$ cat src/rtl/ckegen_pkg.sv
// Shared types for the clock-enable generator bank: channel mode and sequencer state.
package ckegen_pkg;

    typedef enum logic [1:0] {
        MODE_OFF     = 2'd0,
        MODE_CONT    = 2'd1,
        MODE_ONESHOT = 2'd2
    } ckemode_t;

    typedef enum logic [1:0] {
        ST_IDLE  = 2'd0,
        ST_DELAY = 2'd1,
        ST_RUN   = 2'd2
    } ckestate_t;

endpackage

$ cat src/rtl/ckegen_ch.sv
// One clock-enable channel: shadow/live configuration, IDLE/DELAY/RUN sequencer,
// and pulse/level/active decode from the registered state.
module ckegen_ch
    import ckegen_pkg::*;
#(
    parameter int W          = 26,
    parameter int DEF_PERIOD = 50000000,
    parameter int AUTO_START = 1
) (
    input  logic         clk,
    input  logic         rst,
    input  logic         we,
    input  logic [W-1:0] cfg_period,
    input  logic [W-1:0] cfg_high,
    input  logic [W-1:0] cfg_phase,
    input  ckemode_t     cfg_mode,
    input  logic         sync,
    output logic         pulse,
    output logic         level,
    output logic         active
);
    localparam logic [W-1:0] RST_PERIOD = W'(DEF_PERIOD);
    localparam logic [W-1:0] RST_HIGH   = W'(DEF_PERIOD >> 1);
    localparam ckemode_t     RST_MODE   = (AUTO_START != 0) ? MODE_CONT : MODE_OFF;
    localparam ckestate_t    RST_STATE  = (AUTO_START != 0) ? ST_RUN : ST_IDLE;

    ckestate_t    state_r, state_s;
    logic [W-1:0] cnt_r, cnt_s, dcnt_r, dcnt_s;
    logic [W-1:0] sh_period_r, sh_high_r, sh_phase_r;
    ckemode_t     sh_mode_r;
    logic [W-1:0] lv_period_r, lv_high_r, lv_phase_r;
    logic [W-1:0] lv_period_s, lv_high_s, lv_phase_s;
    ckemode_t     lv_mode_r, lv_mode_s;
    logic [W-1:0] ef_period_s, ef_high_s, ef_phase_s;
    ckemode_t     ef_mode_s;
    logic [W-1:0] last_s;
    logic         restart_s;

    // Shadow as seen this cycle (a concurrent write lands first) and the wrap count; period 0 acts as 1
    always_comb begin
        if (we) begin
            ef_period_s = cfg_period;
            ef_high_s   = cfg_high;
            ef_phase_s  = cfg_phase;
            ef_mode_s   = cfg_mode;
        end else begin
            ef_period_s = sh_period_r;
            ef_high_s   = sh_high_r;
            ef_phase_s  = sh_phase_r;
            ef_mode_s   = sh_mode_r;
        end
        if (lv_period_r == W'(0)) begin
            last_s = W'(0);
        end else begin
            last_s = lv_period_r - W'(1);
        end
    end

    // Next-state logic: restart (sync or start from IDLE), phase delay, period counting and wrap
    always_comb begin
        state_s     = state_r;
        cnt_s       = cnt_r;
        dcnt_s      = dcnt_r;
        lv_period_s = lv_period_r;
        lv_high_s   = lv_high_r;
        lv_phase_s  = lv_phase_r;
        lv_mode_s   = lv_mode_r;
        restart_s   = (sync && (ef_mode_s != MODE_OFF)) ||
                      ((state_r == ST_IDLE) && we && (cfg_mode != MODE_OFF));
        if (restart_s) begin
            lv_period_s = ef_period_s;
            lv_high_s   = ef_high_s;
            lv_phase_s  = ef_phase_s;
            lv_mode_s   = ef_mode_s;
            cnt_s       = W'(0);
            dcnt_s      = W'(0);
            if (ef_phase_s != W'(0)) begin
                state_s = ST_DELAY;
            end else begin
                state_s = ST_RUN;
            end
        end else begin
            case (state_r)
                ST_IDLE: begin
                    if (we) begin
                        lv_period_s = ef_period_s;
                        lv_high_s   = ef_high_s;
                        lv_phase_s  = ef_phase_s;
                        lv_mode_s   = ef_mode_s;
                    end else begin
                        state_s = ST_IDLE;
                    end
                end
                ST_DELAY: begin
                    if (dcnt_r == lv_phase_r - W'(1)) begin
                        state_s = ST_RUN;
                        cnt_s   = W'(0);
                        dcnt_s  = W'(0);
                    end else begin
                        dcnt_s = dcnt_r + W'(1);
                    end
                end
                ST_RUN: begin
                    if (cnt_r == last_s) begin
                        lv_period_s = ef_period_s;
                        lv_high_s   = ef_high_s;
                        lv_phase_s  = ef_phase_s;
                        lv_mode_s   = ef_mode_s;
                        cnt_s       = W'(0);
                        if ((ef_mode_s == MODE_OFF) || (lv_mode_r == MODE_ONESHOT)) begin
                            state_s = ST_IDLE;
                        end else begin
                            state_s = ST_RUN;
                        end
                    end else begin
                        cnt_s = cnt_r + W'(1);
                    end
                end
                default: begin
                    state_s = ST_IDLE;
                    cnt_s   = W'(0);
                    dcnt_s  = W'(0);
                end
            endcase
        end
    end

    // State, counter and configuration registers; reset drops any pending shadow write
    always_ff @(posedge clk or posedge rst) begin
        if (rst) begin
            state_r     <= RST_STATE;
            cnt_r       <= W'(0);
            dcnt_r      <= W'(0);
            sh_period_r <= RST_PERIOD;
            sh_high_r   <= RST_HIGH;
            sh_phase_r  <= W'(0);
            sh_mode_r   <= RST_MODE;
            lv_period_r <= RST_PERIOD;
            lv_high_r   <= RST_HIGH;
            lv_phase_r  <= W'(0);
            lv_mode_r   <= RST_MODE;
        end else begin
            state_r     <= state_s;
            cnt_r       <= cnt_s;
            dcnt_r      <= dcnt_s;
            sh_period_r <= ef_period_s;
            sh_high_r   <= ef_high_s;
            sh_phase_r  <= ef_phase_s;
            sh_mode_r   <= ef_mode_s;
            lv_period_r <= lv_period_s;
            lv_high_r   <= lv_high_s;
            lv_phase_r  <= lv_phase_s;
            lv_mode_r   <= lv_mode_s;
        end
    end

    assign pulse  = ~rst & (state_r == ST_RUN) & (cnt_r == W'(0));
    assign level  = ~rst & (state_r == ST_RUN) & (cnt_r < lv_high_r);
    assign active = ~rst & (state_r != ST_IDLE);

endmodule

$ cat src/rtl/ckegen_bank.sv
// Bank of N_CH independent clock-enable channels: configuration write demux and sync fan-out.
module ckegen_bank
    import ckegen_pkg::*;
#(
    parameter int N_CH       = 4,
    parameter int W          = 26,
    parameter int DEF_PERIOD = 50000000,
    parameter int AUTO_START = 1,
    localparam int CW        = (N_CH > 1) ? $clog2(N_CH) : 1
) (
    input  logic            clk,
    input  logic            rst,
    input  logic            cfg_we,
    input  logic [CW-1:0]   cfg_ch,
    input  logic [W-1:0]    cfg_period,
    input  logic [W-1:0]    cfg_high,
    input  logic [W-1:0]    cfg_phase,
    input  ckemode_t        cfg_mode,
    input  logic            sync,
    output logic [N_CH-1:0] pulse,
    output logic [N_CH-1:0] level,
    output logic [N_CH-1:0] active
);
    logic [N_CH-1:0] we_s;

    if (W < $clog2(DEF_PERIOD)) begin : g_width_check
        $error("ckegen_bank: W is too narrow to hold DEF_PERIOD");
    end

    // Channel indices at or beyond N_CH match no instance, so such writes fall away
    for (genvar i = 0; i < N_CH; i++) begin : g_ch
        assign we_s[i] = cfg_we && (cfg_ch == CW'(i));

        ckegen_ch #(
            .W          (W),
            .DEF_PERIOD (DEF_PERIOD),
            .AUTO_START (AUTO_START)
        ) u_ch (
            .clk        (clk),
            .rst        (rst),
            .we         (we_s[i]),
            .cfg_period (cfg_period),
            .cfg_high   (cfg_high),
            .cfg_phase  (cfg_phase),
            .cfg_mode   (cfg_mode),
            .sync       (sync),
            .pulse      (pulse[i]),
            .level      (level[i]),
            .active     (active[i])
        );
    end

endmodule

$ cat config.mk
export PLATFORM = ihp-sg13g2
export DESIGN_NAME = ckegen_bank
export DESIGN_NICKNAME = d
export VERILOG_FILES = /design/src/rtl/ckegen_pkg.sv /design/src/rtl/ckegen_ch.sv /design/src/rtl/ckegen_bank.sv
export SDC_FILE = /design/constraint.sdc
export NUM_CORES = 2
export LEC_CHECK = 0
export BUFFER_PORTS_ARGS = -buffer_cell sg13g2_buf_2
export CAP_MARGIN = 5
export CELL_PAD_IN_SITES_DETAIL_PLACEMENT = 2
export CELL_PAD_IN_SITES_GLOBAL_PLACEMENT = 2
export CORE_UTILIZATION = 40
export CTS_CLUSTER_DIAMETER = 200
export DETAILED_ROUTE_END_ITERATION = 8
export HOLD_SLACK_MARGIN = 0.05
export PLACE_DENSITY_LB_ADDON = 0.05
export SYNTH_ARGS = -nofsm -noshare
export SYNTH_HDL_FRONTEND = slang
export SYNTH_HIERARCHICAL = 1
export SYNTH_SLANG_ARGS = --single-unit
$ cat constraint.sdc
create_clock -name clk -period 5.45 [get_ports clk]
set_input_delay 0.8175 -clock clk [delete_from_list [all_inputs] [get_ports clk]]
set_output_delay 0.8175 -clock clk [all_outputs]
set_load 0.05 [all_outputs]
==> reports/qor.txt <==
Wirelength per Cell -> 42.0 um
post-route ant nets -> 0
DRC Markers -> 0
Final #Nets -> 6388
vias in the first global route -> 49.4k
number of hold buffers added after CTS -> 0
total CTS buffers -> 124
drt first pass iters -> 5
initial DRC count -> 2293
max-fanout violation count -> 1
VDD IR-drop max -> 6.62 mV
Die Width -> 542 um
Crit Reg-Reg Endpoint -> g_ch[1].u_ch/lv_phase_r[25]
final setup violation count -> 0
CP Launch Type -> flop
GPL Wtd Cong -> 0.482
R2R Path Start -> g_ch[1].u_ch/lv_period_r[0]
I/O pins -> 98
Slew HR -> 0.747
final core utilization -> 0.405
area of the multi-input gates -> 0.0484 mm2
Worst-Skew Late Latency -> 0.39 ns
core area -> 0.255 mm2
Fill cells -> 16.7k
Initial Utilization -> 0.404
synthesis-to-layout area growth -> 0.361%
reg2reg setup slack -> 1.44 ns
synthesized flop and latch total -> 856
Max stage delay on crit path -> 0.48 ns
Req. time, crit path -> 5.71 ns
Max clock buf depth -> 3
Final min period -> 4.01 ns
Post-Synthesis Cells -> 6336
Ant. Diodes -> 0
CP most frequent cell -> buf_1
HPWL after DPL -> 207 mm
Worst Reg2Reg Path Length in Cells -> 14
unrepaired setup endpoints after global routing -> no
crit path kind -> flop to flop
crit path from -> g_ch[1].u_ch/lv_period_r[0]
Die Footprint -> 0.294 mm2
crit path max-delay cell type -> a221oi_1
status -> finished, violations left
register area -> 0.0419 mm2
Final Hold Viols -> 0
largest net degree at the start of global routing -> 17
tapcells inserted -> 0
CTS-repair resized insts -> 0
first-pass GRT wire length -> 393 mm
Worst Skew -> 0.0198 ns
worst-path cell chain -> or4_1, nor3_1, buf_1, buf_1, nand4_1, mux2_1, nor4_1, a21oi_1, nor4_2, a221oi_1, buf_1, buf_1, buf_1, mux2_1
FP Rows -> 133
Area contributors post-synth -> dfrbpq_1 (41%), mux2_1 (11%), nand2_1 (3.9%)
Avg Cell Area, Syn -> 16.2 um2
syn_nets -> 6422
TritonCTS clock tree -> done
Final Max Slew Viols -> 0
TNS Setup -> 0 ns
WP data arrival -> 4.27 ns
worst hold path class -> flop to flop
Yosys warnings -> 7
Pwr Density -> 213 mW/mm2
drt total wl -> 265 mm
worst setup path end -> g_ch[1].u_ch/lv_phase_r[25]
leak pwr -> 9840 nW
Peak Freq -> 0.249 GHz
Post-Synthesis Cell Area -> 0.103 mm2
Layout Cells excl Fill -> 6305
Yosys top cell area share -> 0.408
Vias -> 45.5k
crit end category -> flop
Slew @ Worst Pin -> 0.633 ns
initial antenna violation count -> 11
post-synthesis sequential area ratio -> 0.408
synth unique cells -> 44
overall routing resource usage -> 0.114
Die Ht -> 542 um
Final period util -> 0.737
placed cells -> 6176
violated checks -> fanout limit
clock sink count -> 856
fraction of layout cells with a size suffix above 1 -> 0.0481
crit-path max FO -> 8
grt ovf -> 0
H-tree depth -> 4
root buffer cell -> buf_16
post-DR vias/cell -> 7.22
postcts setup bufs -> 0
clock transition at the registers of the reported paths -> 0.03 ns
IO buf count -> 97
Max Cap Viol -> 0
Synth area leader -> dfrbpq_1
==> per-stage QoR <==
stage	hold WS [ns]	cell area, um2	power (mW)	setup slack, ns
2_1_floorplan	0.297	103000	15.9	0.800
3_3_place_gp	0.309	97400	16.5	1.55
3_5_place_dp	0.311	97400	16.6	1.39
4_1_cts	0.318	103000	22.1	1.36
5_1_grt	0.321	103000	23.0	1.08
6_report	0.314	103000	22.0	1.44
==> state kept, by name, summed over array words and instances (netlist names) <==
register / flops
g_ch.u_ch/dcnt_r: 104
g_ch.u_ch/lv_mode_r: 8
g_ch.u_ch/sh_high_r: 104
g_ch.u_ch/lv_phase_r: 104
g_ch.u_ch/state_r: 8
g_ch.u_ch/lv_period_r: 104
g_ch.u_ch/cnt_r: 104
g_ch.u_ch/sh_mode_r: 8
g_ch.u_ch/lv_high_r: 104
g_ch.u_ch/sh_phase_r: 104
g_ch.u_ch/sh_period_r: 104
==> power by group <==
| part | internal, mW | switching (mW) | total [mW] |
|---|---|---|---|
| Clock | 3.43 | 1.98 | 5.42 |
| Combinational | 2.08 | 2.77 | 4.85 |
| Sequential | 10.5 | 1.22 | 11.7 |
| Total | 16.0 | 5.97 | 22.0 |
==> routing by layer <==
layer	track usage	vias up	routed length [um]
Metal5	0	-	51
Metal4	0.000715	6	3450
Metal3	0.189	490	122000
Metal2	0.275	22400	140000
Metal1	-	22600	-
==> area by class of cell <==
class / count / share of cell area
inverters: 292 / 0.0154
flip-flops and latches: 856 / 0.406
repair buffers: 723 / 0.0526
clock buffers: 129 / 0.0567
multi-input cells: 4305 / 0.469
==> cell usage in the layout, fill, tap and decap left out, drive strengths merged, types with 159 or more instances in the layout <==
cell type and count:
nand4 366, dfrbpq 856, o21ai 282, a21oi 253, nand3 383, nor2 306, nand2 556, xnor2 159
mux2 607, inv 292, and3 181, nor4 166, buf 852
==> critical path, delay by kind of cell, from the launching register on <==
kind	cells	cell delay (ns)
and+or+nand+nor	5	1.54
muxes	2	0.34
DFF	1	0.22
buffers and inverters	5	1.18
AOI/OAI and AO/OA	2	0.61
==> cells by family after synthesis <==
logic type / share of synthesized area
buffers and inverters: 0.122
XOR/XNOR: 0.0384
multiplexers: 0.107
AO/OA/AOI/OAI: 0.0827
flip-flops: 0.408
AND/OR/NAND/NOR: 0.242
==> worst min-delay path by stage <==
stage               slack (ns)                        from  depth (start not counted)                          to
floorplan                 0.30   g_ch[3].u_ch/lv_high_r[0]                          1   g_ch[3].u_ch/lv_high_r[0]
global placement          0.31   g_ch[3].u_ch/lv_high_r[0]                          1   g_ch[3].u_ch/lv_high_r[0]
detailed placement        0.31  g_ch[1].u_ch/sh_high_r[24]                          1  g_ch[1].u_ch/sh_high_r[24]
CTS                       0.32   g_ch[3].u_ch/lv_high_r[0]                          1   g_ch[3].u_ch/lv_high_r[0]
global route              0.32   g_ch[3].u_ch/lv_high_r[0]                          1   g_ch[3].u_ch/lv_high_r[0]
finish                    0.31   g_ch[3].u_ch/lv_high_r[0]                          1   g_ch[3].u_ch/lv_high_r[0]
==> cells in the mapped netlist <==
cell type	count
inv_1	291
or3_2	2
and3_1	179
mux2_1	606
buf_2	125
dfrbpq_1	856
a21oi_2	7
nor2_2	5
inv_2	1
nor2_1	301
nand2b_1	86
nor2b_2	4
a21o_1	114
nand2_2	1
buf_1	457
nand4_1	366
nand2_1	555
or3_1	51
a22oi_1	129
dlygate4sd2_1	31
buf_8	156
nand3b_1	70
nor4_2	36
nand3_1	383
nor4_1	130
or4_1	25
mux2_2	1
a21oi_1	246
and4_2	1
nor2b_1	74
or4_2	2
xnor2_1	159
nor3_1	145
and2_1	62
buf_16	22
xor2_1	113
nor3_2	8
a221oi_1	53
or2_2	1
and4_1	45
and3_2	2
or2_1	61
o21ai_1	282
buf_4	92
Note: power is estimated with default switching activity, not from simulation.
